==> src/rtl/load_store_unit.sv <==
// rtl/load_store_unit.sv - load/store unit between the pipeline and the word-addressed data memory
//
// Ports:
//   clk, reset        rising-edge clock, asynchronous active-high reset
//   req_*             pipeline request (valid/ready handshake, accepted only in IDLE)
//   rsp_*             one-cycle response pulse with extended load data and error bits
//   mem_*             word-addressed memory port; mem_read_data is a combinational read
module load_store_unit #(
  parameter int MEM_WORDS = 1024
) (
  input  logic        clk,
  input  logic        reset,
  input  logic        req_valid,
  output logic        req_ready,
  input  logic        req_write,
  input  logic [1:0]  req_size,
  input  logic        req_unsigned,
  input  logic [31:0] req_addr,
  input  logic [31:0] req_wdata,
  output logic        rsp_valid,
  output logic [31:0] rsp_rdata,
  output logic [1:0]  rsp_err,
  output logic        mem_write_en,
  output logic [31:0] mem_access_addr,
  output logic [31:0] mem_write_data,
  input  logic [31:0] mem_read_data
);

  localparam logic [1:0]  SIZE_BYTE  = 2'b00;
  localparam logic [1:0]  SIZE_HALF  = 2'b01;
  localparam logic [1:0]  SIZE_WORD  = 2'b10;
  localparam logic [1:0]  SIZE_ILL   = 2'b11;
  // Compared at 33 bits so a full 4 GiB memory would not wrap the limit.
  localparam logic [32:0] ADDR_LIMIT = 33'(MEM_WORDS) << 2;

  typedef enum logic [2:0] {
    IDLE = 3'd0,
    LOAD = 3'd1,
    RD   = 3'd2,
    WR   = 3'd3,
    RESP = 3'd4
  } state_t;

  state_t      state_q;
  state_t      state_d;

  logic [1:0]  size_q;
  logic        unsigned_q;
  logic [31:0] addr_q;
  logic [31:0] wdata_q;
  logic [31:0] mem_wdata_q;
  logic [31:0] rdata_q;
  logic [1:0]  err_q;

  logic        accept;
  logic        misaligned;
  logic        out_of_range;
  logic [1:0]  req_err;
  logic [7:0]  lane_byte;
  logic [15:0] lane_half;
  logic        sign_bit;
  logic [31:0] load_value;
  logic [31:0] merged_word;

  assign accept       = req_valid && (state_q == IDLE);
  assign misaligned   = ((req_size == SIZE_HALF) && req_addr[0])
                     || ((req_size == SIZE_WORD) && (req_addr[1:0] != 2'b00))
                     || (req_size == SIZE_ILL);
  assign out_of_range = ({1'b0, req_addr} >= ADDR_LIMIT);
  assign req_err      = {out_of_range, misaligned};

  // Lane extraction and sign/zero extension of the word being read.
  always_comb begin
    lane_byte  = 8'h00;
    case (addr_q[1:0])
      2'd0:    lane_byte = mem_read_data[7:0];
      2'd1:    lane_byte = mem_read_data[15:8];
      2'd2:    lane_byte = mem_read_data[23:16];
      default: lane_byte = mem_read_data[31:24];
    endcase
    lane_half  = addr_q[1] ? mem_read_data[31:16] : mem_read_data[15:0];
    sign_bit   = 1'b0;
    load_value = mem_read_data;
    case (size_q)
      SIZE_BYTE: begin
        sign_bit   = ~unsigned_q & lane_byte[7];
        load_value = {{24{sign_bit}}, lane_byte};
      end
      SIZE_HALF: begin
        sign_bit   = ~unsigned_q & lane_half[15];
        load_value = {{16{sign_bit}}, lane_half};
      end
      default: load_value = mem_read_data;
    endcase
  end

  // Old word with only the addressed lane replaced by the store data.
  always_comb begin
    merged_word = mem_read_data;
    case (size_q)
      SIZE_BYTE: begin
        case (addr_q[1:0])
          2'd0:    merged_word[7:0]   = wdata_q[7:0];
          2'd1:    merged_word[15:8]  = wdata_q[7:0];
          2'd2:    merged_word[23:16] = wdata_q[7:0];
          default: merged_word[31:24] = wdata_q[7:0];
        endcase
      end
      SIZE_HALF: begin
        if (addr_q[1]) merged_word[31:16] = wdata_q[15:0];
        else           merged_word[15:0]  = wdata_q[15:0];
      end
      default: merged_word = wdata_q;
    endcase
  end

  // FSM: state register
  always_ff @(posedge clk or posedge reset) begin
    if (reset) state_q <= IDLE;
    else       state_q <= state_d;
  end

  // FSM: next state
  always_comb begin
    state_d = state_q;
    case (state_q)
      IDLE: begin
        if (req_valid) begin
          if (req_err != 2'b00)       state_d = RESP;
          else if (!req_write)        state_d = LOAD;
          else if (req_size == SIZE_WORD) state_d = WR;
          else                        state_d = RD;
        end
      end
      LOAD:    state_d = RESP;
      RD:      state_d = WR;
      WR:      state_d = RESP;
      RESP:    state_d = IDLE;
      default: state_d = IDLE;
    endcase
  end

  // FSM: outputs decoded from state; mem_write_en falls with an async reset.
  always_comb begin
    req_ready    = (state_q == IDLE);
    mem_write_en = (state_q == WR);
    rsp_valid    = (state_q == RESP);
  end

  // Datapath registers. Error bits are captured at accept so an erroring
  // request reaches RESP with them already in place.
  always_ff @(posedge clk or posedge reset) begin
    if (reset) begin
      size_q      <= 2'b00;
      unsigned_q  <= 1'b0;
      addr_q      <= 32'h0;
      wdata_q     <= 32'h0;
      mem_wdata_q <= 32'h0;
      rdata_q     <= 32'h0;
      err_q       <= 2'b00;
    end else begin
      case (state_q)
        IDLE: begin
          if (accept) begin
            size_q     <= req_size;
            unsigned_q <= req_unsigned;
            addr_q     <= req_addr;
            wdata_q    <= req_wdata;
            err_q      <= req_err;
            // Word stores go straight to WR, so their data is loaded now.
            if (state_d == WR) mem_wdata_q <= req_wdata;
          end
        end
        LOAD: rdata_q     <= load_value;
        RD:   mem_wdata_q <= merged_word;
        RESP: begin
          rdata_q <= 32'h0;
          err_q   <= 2'b00;
        end
        default: ;
      endcase
    end
  end

  assign rsp_rdata       = rdata_q;
  assign rsp_err         = err_q;
  assign mem_access_addr = {2'b00, addr_q[31:2]};
  assign mem_write_data  = mem_wdata_q;

endmodule
==> config.mk <==
export PLATFORM = ihp-sg13g2
export DESIGN_NAME = load_store_unit
export DESIGN_NICKNAME = d
export VERILOG_FILES = /design/src/rtl/load_store_unit.sv
export SDC_FILE = /design/constraint.sdc
export NUM_CORES = 1
export LEC_CHECK = 0
export BUFFER_PORTS_ARGS = -buffer_cell sg13g2_buf_2
export CAP_MARGIN = 0
export CORE_ASPECT_RATIO = 0.75
export CORE_UTILIZATION = 51
export DETAILED_ROUTE_END_ITERATION = 16
export PLACE_DENSITY = 0.9
export SLEW_MARGIN = 20
export SYNTH_ARGS = -nofsm -noshare
export SYNTH_HDL_FRONTEND = slang
export SYNTH_SLANG_ARGS = --single-unit
==> constraint.sdc <==
create_clock -name clk -period 7.3 [get_ports clk]
set_input_delay 0.73 -clock clk [delete_from_list [all_inputs] [get_ports clk]]
set_output_delay 0.73 -clock clk [all_outputs]
set_load 0.005 [all_outputs]
# --- After elaboration in Yosys (flattened, before gate mapping) ---
# Index checks and enable logic that the tools add are counted.
word_totals:
  regBits: 136
  out_inout_bits: 101
op_classes:
  magnitude_cmp: 1
  reduce_logical: 18
  bitwise_logic: 3
  n_eq_ne: 13
  mux: 21
op_table:
  columns: ["operator", "count"]
  rows:
  - ["$pmux 32 s2", 4]
  - ["$mux 32", 2]
  - ["$mux 16", 3]
  - ["$ge 32x13->1 const B", 1]
  - ["$mux 8", 4]
  - ["$pmux 8 s3", 1]
  - ["$reduce_bool 2->1", 5]
  - ["$eq 3x2->1 const B", 3]
  - ["$pmux 3 s3", 1]
  - ["$eq 2x1->1 const B", 3]
  - ["$eq 2x2->1 const B", 3]
  - ["$mux 3", 2]
  - ["$logic_not 2->1", 2]
  - ["$mux 2", 2]
  - ["$ne 2x1->1 const B", 2]
  - ["$pmux 2 s2", 1]
  - ["$reduce_and 2->1", 2]
  - ["$eq 3x1->1 const B", 1]
  - ["$eq 3x3->1 const B", 1]
  - ["$logic_and 1x1->1", 3]
  - ["$logic_not 3->1", 1]
  - ["$reduce_and 3->1", 1]
  - ["$reduce_or 3->1", 1]
  - ["$and 1x1->1", 2]
  - ["other kinds (4)", 5]

# --- Depth between registers and ports, before layout ---
# Gate-level depths: netlist of the first run.
depth:
  depth_word: 12
  mapped_depth: 8
  depth_no_buf: 5

# --- Worst setup path after synthesis of the first run ---
# OpenSTA, ideal clock, no wires.
synth_path:
  kind: "in2reg"
  startpoint: "input req_addr[23]"
  endpoint: "register mem_wdata_q[10] (netlist: mem_write_data[10])"
  cell_stages: 8
  t_arrival_ps: 1599
  path_slack_ps: 5580
  required_ps: 7179
  setup_ps: 121
  cell_sequence: "nor4_1 and4_1 buf_2 nand4_1 buf_4 buf_8 and3_1 or3_1"
synth_between:
  elab_chain_len: 8
synth_rtl:
  columns: ["element", "line_no", "text"]
  rows:
  - ["start, declared", "18", "input logic [31:0] req_addr,"]
  - ["$ge 32x13->1", "69", "assign out_of_range = ({1'b0, req_addr} >= ADDR_LIMIT);"]
  - ["$reduce_bool 2->1", "129", "if (req_err != 2'b00) state_d = RESP;"]
  - ["$mux 3", "129", null]
  - ["$mux 3", "128", "if (req_valid) begin"]
  - ["$pmux 3 s3", "126", "case (state_q)"]
  - ["$eq 3x2->1", "171", "if (state_d == WR) mem_wdata_q <= req_wdata;"]
  - ["$ne 2x1->1 (no source line)", null, null]
  - ["$reduce_and 3->1 (no source line)", null, null]
  - ["end signal, assigned", "171", null]
  - ["end signal, assigned", "175", "RD: mem_wdata_q <= merged_word;"]
  - ["end, declared", "51", "logic [31:0] mem_wdata_q;"]
# No other way between the ends.
# A chain may end at the register's enable or synchronous reset.

# --- Worst setup path after layout of the first run ---
layout_path:
  startpoint: "input req_addr[19]"
  endpoint: "register mem_wdata_q[24] (netlist: mem_write_data[24])"
# The elaborated chain is that of the path after synthesis.

==> results of run 1 <==
## tightest hold or removal path, delay by kind of cell, from the launching register on
| kind | cells | cell delay, ps |
|---|---|---|
| DFF | 1 | 170 |
| and+or+nand+nor | 1 | 40 |
| AOI/OAI and AO/OA | 1 | 40 |
## sequential cells by signal, indices dropped and copies added (netlist names)
signal,count
addr_q,32
mem_write_data,32
rsp_rdata,32
wdata_q,32
state_q,3
rsp_err,2
size_q,2
unsigned_q,1
## cell usage after synthesis
cell type,instances,area [sq um]
a21o_1,10,127
nor4_1,5,54.4
buf_16,1,45.4
a22oi_1,32,347
or2_1,7,63.5
inv_1,18,98.0
nor3_1,13,118
nor3_2,2,32.7
mux2_1,83,1510
nor4_2,2,43.5
and4_1,2,29.0
a221oi_1,19,276
dfrbpq_1,136,6660
and2_1,5,45.4
a21oi_2,12,174
buf_8,2,47.2
buf_4,10,145
o21ai_1,43,390
or3_1,5,63.5
tielo,1,7.26
a21oi_1,20,181
nand2b_1,24,218
buf_2,13,118
nand4_1,8,87.1
nand3_1,65,590
nand2_1,57,414
nor2b_1,30,272
and3_1,12,152
buf_1,65,472
nor2_1,16,116
## where the power goes
part           switching, mW  internal, mW  total (mW)
sequential            0.0284          1.07        1.10
combinational          0.133         0.120       0.253
clock                  0.276         0.652       0.928
## worst paths after layout
check                      cells past startpoint            endpoint     startpoint  slack, ps
min in group asynchronous                      2          wdata_q[1]          reset        720
setup reg to reg                               8  mem_write_data[24]     state_q[1]       5620
hold / removal                                 2       rsp_rdata[26]  rsp_rdata[26]        280
max in group asynchronous                      6          rsp_err[1]          reset       5580
hold reg to reg                                2       rsp_rdata[26]  rsp_rdata[26]        280
setup / recovery                               9  mem_write_data[24]   req_addr[19]       5210
## layout make-up
class	instances	area, sq um	share of cell area [%]
flip-flops and latches	136	6660	41.5
multi-input cells	472	5300	33.0
clock inverters	8	43.5	0.271
inverters	18	98.0	0.610
tie cells	2	14.5	0.0904
repair buffers	286	2440	15.2
clock buffers	49	1500	9.36
## logic make-up (layout without fill, tap and decap cells)
logic type | Yosys count | count (layout)
compound gates | 136 | 136
buf+inv | 109 | 361
flops | 136 | 136
mux | 83 | 83
other cells | 1 | 2
simple gates | 253 | 253
## cells in the final DEF, fill, tap and decap left out
cell type,synthesis,routed
a21o_1,10,10
a21oi_1,20,20
a21oi_2,12,12
a221oi_1,19,19
a22oi_1,32,32
and2_1,5,5
and3_1,12,12
and4_1,2,2
buf_1,65,85
buf_16,1,16
buf_2,13,201
buf_8,2,33
dfrbpq_1,136,136
inv_1,18,26
mux2_1,83,83
nand2_1,57,57
nand2b_1,24,24
nand3_1,65,65
nand4_1,8,8
nor2_1,16,16
nor2b_1,30,30
nor3_1,13,13
nor3_2,2,2
nor4_1,5,5
nor4_2,2,2
o21ai_1,43,43
or2_1,7,7
or3_1,5,5
tielo,1,2
## routing by layer
metal,track usage (%),routed length (um),vias to the layer above
Metal1,-,-,3133
Metal2,26.7,15500,2958
Metal3,19.8,15900,241
Metal4,0.436,1450,10
Metal5,0.0645,156,-
==> metrics.txt, run 1 <==
xor and xnor fraction of the mapped netlist area 0%; # clock sinks 136; Final WS setup 5210 ps; PortBufs 201; nets@finish 1,068; Filler Cell Count 1,187; diodes inserted 0; final non-filler cell total 971; H-Tree Depth 5; Leak 686 nW; Crit. End Element register; slowest stage delay, CP 310 ps; Syn Area/Cell 18.0 sq um; core area 25,000 sq um; Critical Path Fanout Max 8; Synth Register Bits 136; Max transition margin 84.6%; Clock Latency Late Sink 370 ps; violated checks max-fanout violations; worst hold slack 284 ps; Worst Setup Path Type in2reg; post-DR vias/cell 6.53; synthesized-area fraction occupied by ao, oa, aoi and oai cells 11.6%; Post-Place Cells 914; startpoint types input pin; CTS resizes 0; Setup violations, final 0; DIE WIDTH 219 um; unrepaired setup endpoints after global routing no; CP most frequent cell buf_1; CTS tree done; drt wl/cell 34.0 um; max-cap violations 0; Power Total 2.28 mW; largest family of logic cells by synthesized area simple AND/OR/NAND/NOR gates; DRC 0; Tap Count 0; fin crit period 2090 ps; peak supply drop 0.00318 V; hold crit path type reg2reg; CP bufs+invs 4; Starting DRT DRC Count 606; Yosys Warn Count 1; Clock Root Buffer buf_8; max-fanout violation count 1; Num CTS Buffers 49; initial core utilization 51.7%; P&R area growth vs syn 24.6%; slowest CP cell and4_1; number of post-CTS setup repair buffers 0; Clock transition at path regs 20 ps; fmax 479 MHz; DR vias 6,342; clk_skew 15.9 ps; initial antenna violation count 0; Power Density 142 nW/um^2; Post-Syn Area 12,900 sq um; Congestion Overflow GR 0; first-pass GRT wire length 48,500 um; Die ar. 37,800 sq um; post-route cell area 16,100 sq um; dpl ws 4910 ps; Worst EP arrival 2320 ps; post-route ant nets 0; delay-heaviest family, CP simple AND/OR/NAND/NOR gates; Detailed Place HPWL 25,800 um; Post-Route Utilization 64.4%; hold_buf cts 0; largest net degree at the start of global routing 17; WL final 33,000 um; GPL Wtd Cong 0.558; Synth cell types 30; vias in the first global route 6,581; drt pass-1 iters 5; hold violation total from the final report 0; Final TNS setup 0 ps; Synth Instances 718; clock buffer depth 3; final-report max-slew violation count 0; row count 36; outcome finished, violations left; WP data required 7530 ps; crit path cell chain buf_2, nor4_1, and4_1, nand4_1, buf_1, buf_1, buf_1, nand3_1, nand3_1; Worst-Margin Slew 387 ps; sequential fraction of the synthesis area 51.7%; mux cell area share after synthesis 11.7%; Die Span Y 173 um; fraction of layout cells with a size suffix above 1 27.4%; Final Cycle Share 28.6%; area post-placement 14,500 sq um; simple-gate area share of the yosys netlist 17.8%; GRT Util Overall 11.5%; I/O pin cnt 204
(Power assumes the default switching activity.)
==> inputs of run 2 (changes only) <==
--- a/config.mk
+++ b/config.mk
@@ -8,9 +8,9 @@
 export BUFFER_PORTS_ARGS = -buffer_cell sg13g2_buf_2
 export CAP_MARGIN = 0
 export CORE_ASPECT_RATIO = 0.75
-export CORE_UTILIZATION = 51
+export CORE_UTILIZATION = 49
 export DETAILED_ROUTE_END_ITERATION = 16
-export PLACE_DENSITY = 0.9
+export PLACE_DENSITY = 0.91
 export SLEW_MARGIN = 20
 export SYNTH_ARGS = -nofsm -noshare
 export SYNTH_HDL_FRONTEND = slang
==> constraint.sdc (replaced) <==
create_clock -name clk -period 1.89 [get_ports clk]
set_input_delay 0.189 -clock clk [delete_from_list [all_inputs] [get_ports clk]]
set_output_delay 0.189 -clock clk [all_outputs]
set_load 0.005 [all_outputs]
==> metrics.txt, run 2 (synthesis gave the netlist of run 1 again) <==
DIE WIDTH 222 um (+1.7%); CP bufs+invs 4 (unchanged); Max transition margin 81.6% (-2.9 points); Metal4 wire length 1430 um (-1.8%); max-cap violations 0 (unchanged); H-Tree Depth 5 (unchanged); Clock Latency Late Sink 370 ps (about the same); core area 25,400 sq um (+1.8%); Crit. End Element register; part of the power in registers 48.1% (about the same); fmax 619 MHz; GRT Util Overall 11.2% (-0.35 points); P&R area growth vs syn 27.2%; Final Cycle Share 85.5%; Filler Cell Count 1,202 (+1.3%); clk_skew 8.18 ps (-7.70 ps); diodes inserted 0 (unchanged); startpoint types input pin; row count 36 (unchanged); highest routed layer Metal5; FF-to-FF setup slack 290 ps (-5330 ps); fraction of layout cells with a size suffix above 1 27.6% (+0.24 points); post-route cell area 16,400 sq um (+2.1%); post-DR vias/cell 6.53 (about the same); Worst Setup Path Type in2reg; Congestion Overflow GR 0 (unchanged); vias in the first global route 6,632 (+0.77%); Num CTS Buffers 49 (unchanged); WP data required 2130 ps (-5400 ps); clock buffer depth 3 (unchanged); switching power share of the total 19.0% (-0.14 points); first-pass GRT wire length 49,300 um (+1.7%); Starting DRT DRC Count 535 (-12%); CTS tree done; drt pass-1 iters 5 (unchanged); P_sw 1.68 mW (+280%); largest net degree at the start of global routing 17 (unchanged); Clock transition at path regs 20 ps (about the same); Die ar. 39,000 sq um (+3.3%); max-fanout violation count 1 (unchanged); Pint 7.14 mW (+290%); initial core utilization 50.8% (-0.93 points); r2r worst-path depth 7 (-1); hold violation total from the final report 0 (unchanged); slowest stage delay, CP 360 ps (+50 ps); peak supply drop 0.00831 V (+160%); Metal3 routed WL 16,200 um (+1.5%); Worst-Margin Slew 461 ps (+73.3 ps); Final TNS setup 0 ps (unchanged); clock power share 40.5% (-0.2 points); fin crit period 1620 ps; slowest CP cell dlygate4sd3_1; initial antenna violation count 0 (unchanged); min-delay src req_wdata[23]; post-route ant nets 0 (unchanged); Hold Path End wdata_q[23]; power share of the combinational group 11.4% (+0.3 points); Die Span Y 176 um (+1.6%); reg2reg start addr_q[1]; Worst EP arrival 1850 ps (-470 ps); outcome finished, violations left; commonest cells after routing, fill and taps aside buf_2 (207), dfrbpq_1 (136), buf_1 (86); PortBufs 201 (unchanged); DR vias 6,494 (+2.4%); # clock sinks 136 (unchanged); hold path cells 3 (+1); Clock Root Buffer buf_8; end of the worst register-to-register path rsp_rdata[11]; delay-heaviest family, CP simple AND/OR/NAND/NOR gates; violated checks max-fanout violations; final-report max-slew violation count 0 (unchanged); Critical Path Fanout Max 8 (unchanged); most common cell after layout, fill and taps aside buf_2; hold crit path type in2reg; Leak 702 nW (+2.4%); Detailed Place HPWL 26,500 um (+2.9%); CTS resizes 0 (unchanged); Setup violations, final 0 (unchanged); nets@finish 1,092 (+2.2%); I/O pin cnt 204 (unchanged); Tap Count 0 (unchanged); Power Density 538 nW/um^2 (+280%); unrepaired setup endpoints after global routing no; crit path cell chain dlygate4sd3_1, buf_2, nor4_1, and4_1, nand4_1, buf_1, buf_1, nand3_1, nand3_1; DRC 0 (unchanged); area post-placement 14,600 sq um (+0.64%); WL final 33,500 um (+1.3%); drt wl/cell 33.6 um (-1.1%); DRT Metal2 WL 15,500 um (+0.30%); GPL Wtd Cong 0.554 (-0.73%)
-- run 2: cell type report --
cell class | count | area, sq um | area share, %
Sequential cell | 136 | 6660 | 40.6
Multi-Input combinational cell | 472 | 5300 | 32.3
Timing Repair Buffer | 310 | 2780 | 16.9
Clock buffer | 49 | 1500 | 9.17
Inverter | 18 | 99.8 | 0.608
Clock inverter | 8 | 43.5 | 0.265
Tie cell | 2 | 14.5 | 0.0885
-- run 2: power groups by stage --
stage | combinational [mW] | sequential, mW | clock (mW)
after CTS | 0.981 | 4.24 | 3.58
final | 1.01 | 4.24 | 3.57
after global placement | 0.938 | 4.26 | 0
after global routing | 1.08 | 4.26 | 3.73
after detailed placement | 0.957 | 4.27 | 0
after floorplan | 0.667 | 4.23 | 0
-- run 2: worst max-delay path by stage --
stage / startpoint / end / slack [ps] / depth (start not counted)
5_1_grt: req_addr[15] / mem_write_data[25] / 120 / 9
3_5_place_dp: req_addr[19] / mem_write_data[27] / 210 / 8
6_report: req_addr[15] / mem_write_data[31] / 270 / 9
3_3_place_gp: req_addr[20] / mem_write_data[26] / 260 / 8
2_1_floorplan: reset / addr_q[0] / 310 / 1
4_1_cts: addr_q[1] / mem_write_data[27] / 360 / 8
-- run 2: layer usage --
metal	GRT usage, %	vias up
Metal1	-	3168
Metal2	25.1	3019
Metal3	19.7	285
Metal4	0.145	22
Metal5	0.262	-
-- run 2: tightest hold or removal path, stage by stage --
cell,delay (ps)
buf_2,70
nand2_1,40
o21ai_1,40
-- run 2: what timing repair did --
action	in CTS	in global routing
hold buffers	8	7
hold endpoints to repair	8	7
setup buffers	0	0
-- run 2: through the flow --
stage	hold WS, ps	util, %	setup WS, ps	total power, mW	std cells
4_1_cts	0.605	64.1	357	8.80	988
2_1_floorplan	270	-	306	4.89	719
6_report	9.96	64.6	274	8.82	995
5_1_grt	0.252	64.6	124	9.08	995
3_3_place_gp	272	57.5	259	5.20	923
3_5_place_dp	276	57.5	213	5.22	923
==> inputs of run 3 (changes only) <==
--- a/config.mk
+++ b/config.mk
@@ -7,7 +7,7 @@
 export LEC_CHECK = 0
 export BUFFER_PORTS_ARGS = -buffer_cell sg13g2_buf_2
 export CAP_MARGIN = 0
-export CORE_ASPECT_RATIO = 0.75
+export CORE_ASPECT_RATIO = 1.2
 export CORE_UTILIZATION = 49
 export DETAILED_ROUTE_END_ITERATION = 16
 export PLACE_DENSITY = 0.91
==> metrics.txt, run 3 (synthesis gave the netlist of run 1 again) <==
Clock Latency Late Sink 370 ps (about the same); Clock Root Buffer buf_8; I/O pin cnt 204 (unchanged); WL final 32,600 um (-2.7%); commonest cells after routing, fill and taps aside buf_2 (204), dfrbpq_1 (136), buf_1 (89); clock buffer depth 3 (unchanged); drt pass-1 iters 4 (-1); CP most frequent cell buf_1; CP bufs+invs 2 (-2); drt wl/cell 32.8 um (-2.3%); Congestion Overflow GR 0 (unchanged); DR vias 6,476 (-0.28%); Die ar. 38,900 sq um (-0.18%); DRC 0 (unchanged); Crit. End Element register; nets@finish 1,088 (-0.37%); slowest CP cell nand2_1; vias in the first global route 6,505 (-1.9%); peak supply drop 0.00822 V (-1.1%); Tap Count 0 (unchanged); violated checks max-fanout violations; Leak 734 nW (+4.4%); final non-filler cell total 991 (-0.40%); Die Span Y 213 um (+21%); Final TNS setup 0 ps (unchanged); clk_skew 11.6 ps (+3.44 ps); fin crit period 1500 ps (-112 ps); unrepaired setup endpoints after global routing no; final-report max-slew violation count 0 (unchanged); GPL Wtd Cong 0.593 (+7.0%); Setup violations, final 0 (unchanged); most common cell after layout, fill and taps aside buf_2; number of post-CTS setup repair buffers 0 (unchanged); fmax 665 MHz (+7.5%); Final Cycle Share 79.6% (-5.9 points); Worst Setup Path Type reg2reg; max-cap violations 0 (unchanged); GRT Util Overall 11.0% (-0.22 points); post-DR vias/cell 6.53 (+0.13%); startpoint types register; CTS tree done; Max transition margin 82.8% (+1.2 points); hold crit path type in2reg; core area 25,700 sq um (+1.2%); PortBufs 201 (unchanged); crit path cell chain nand2b_1, buf_1, nand2_1, buf_1, mux2_1, a21oi_1, a221oi_1; CTS resizes 0 (unchanged); first-pass GRT wire length 47,800 um (-3.1%); max-fanout violation count 1 (unchanged); Power Total 8.78 mW (-0.42%); DIE WIDTH 183 um (-18%); Post-Place Cells 922 (-0.11%); post-route cell area 16,300 sq um (-0.42%); initial antenna violation count 0 (unchanged); Worst-Margin Slew 431 ps (-29.8 ps); Starting DRT DRC Count 422 (-21%); Worst EP arrival 1720 ps (-130 ps); slowest stage delay, CP 270 ps (-90 ps); initial core utilization 50.2% (-0.59 points); diodes inserted 0 (unchanged); fraction of layout cells with a size suffix above 1 27.3% (-0.29 points); P&R area growth vs syn 26.6%; row count 46 (+28%); Detailed Place HPWL 25,700 um (-3.0%); post-route ant nets 0 (unchanged); hold violation total from the final report 0 (unchanged); Num CTS Buffers 49 (unchanged); delay-heaviest family, CP simple AND/OR/NAND/NOR gates; area post-placement 14,600 sq um (-0.14%); Clock transition at path regs 30 ps (about the same); WP data required 2110 ps (-20 ps); outcome finished, violations left; hold_buf cts 8 (unchanged); # clock sinks 136 (unchanged); Critical Path Fanout Max 8 (unchanged); Power Density 538 nW/um^2 (about the same); largest net degree at the start of global routing 17 (unchanged); H-Tree Depth 5 (unchanged)
==> run 3: path summary, 6_finish.rpt <==
check | startpoint | endpoint | slack [ps] | cells after the start
worst max-delay path | size_q[0] | mem_write_data[19] | 390 | 7
worst min-delay path | req_addr[8] | addr_q[8] | 30 | 2
worst max register to register | size_q[0] | mem_write_data[19] | 390 | 7
worst min register to register | rsp_rdata[23] | rsp_rdata[23] | 280 | 2
max in group asynchronous | reset | rsp_rdata[12] | 1200 | 5
min in group asynchronous | reset | rsp_rdata[2] | 270 | 3
==> run 3: worst reg2reg max path, stage by stage (launching register included) <==
cell      delay, ps
dfrbpq_1        240
nand2b_1        110
buf_1           180
nand2_1         270
buf_1           190
mux2_1          180
a21oi_1          50
a221oi_1        150
==> run 3: stage by stage <==
stage	hold slack (ps)	setup slack, ps	utilization [%]
after floorplan	270	306	-
after global placement	271	398	56.8
after detailed placement	276	323	56.8
after CTS	0.880	422	63.3
after global routing	1.22	277	63.5
final	27.7	386	63.5
==> run 3: area by class of cell <==
class	count	area [sq um]
fillers	1174	9370
flip-flops and latches	136	6660
multi-input cells	472	5300
repair buffers	306	2710
clock buffers	49	1500
inverters	18	99.8
clock inverters	8	43.5
tie cells	2	14.5
==> run 3: where the power goes <==
part	total [mW]	switching (mW)	internal, mW
logic	0.989	0.506	0.482
registers	4.24	0.110	4.13
clock network	3.55	1.03	2.52
total	8.78	1.65	7.13
==> run 3: layer usage <==
layer / part of all wire (%) / GRT usage [%] / up-vias / wire (um)
Metal1: - / - / 3167 / -
Metal3: 44 / 16.9 / 326 / 14300
Metal2: 50 / 26.9 / 2974 / 16100
Metal4: 6.4 / 1.25 / 9 / 2090
Metal5: 0.18 / 0 / - / 58
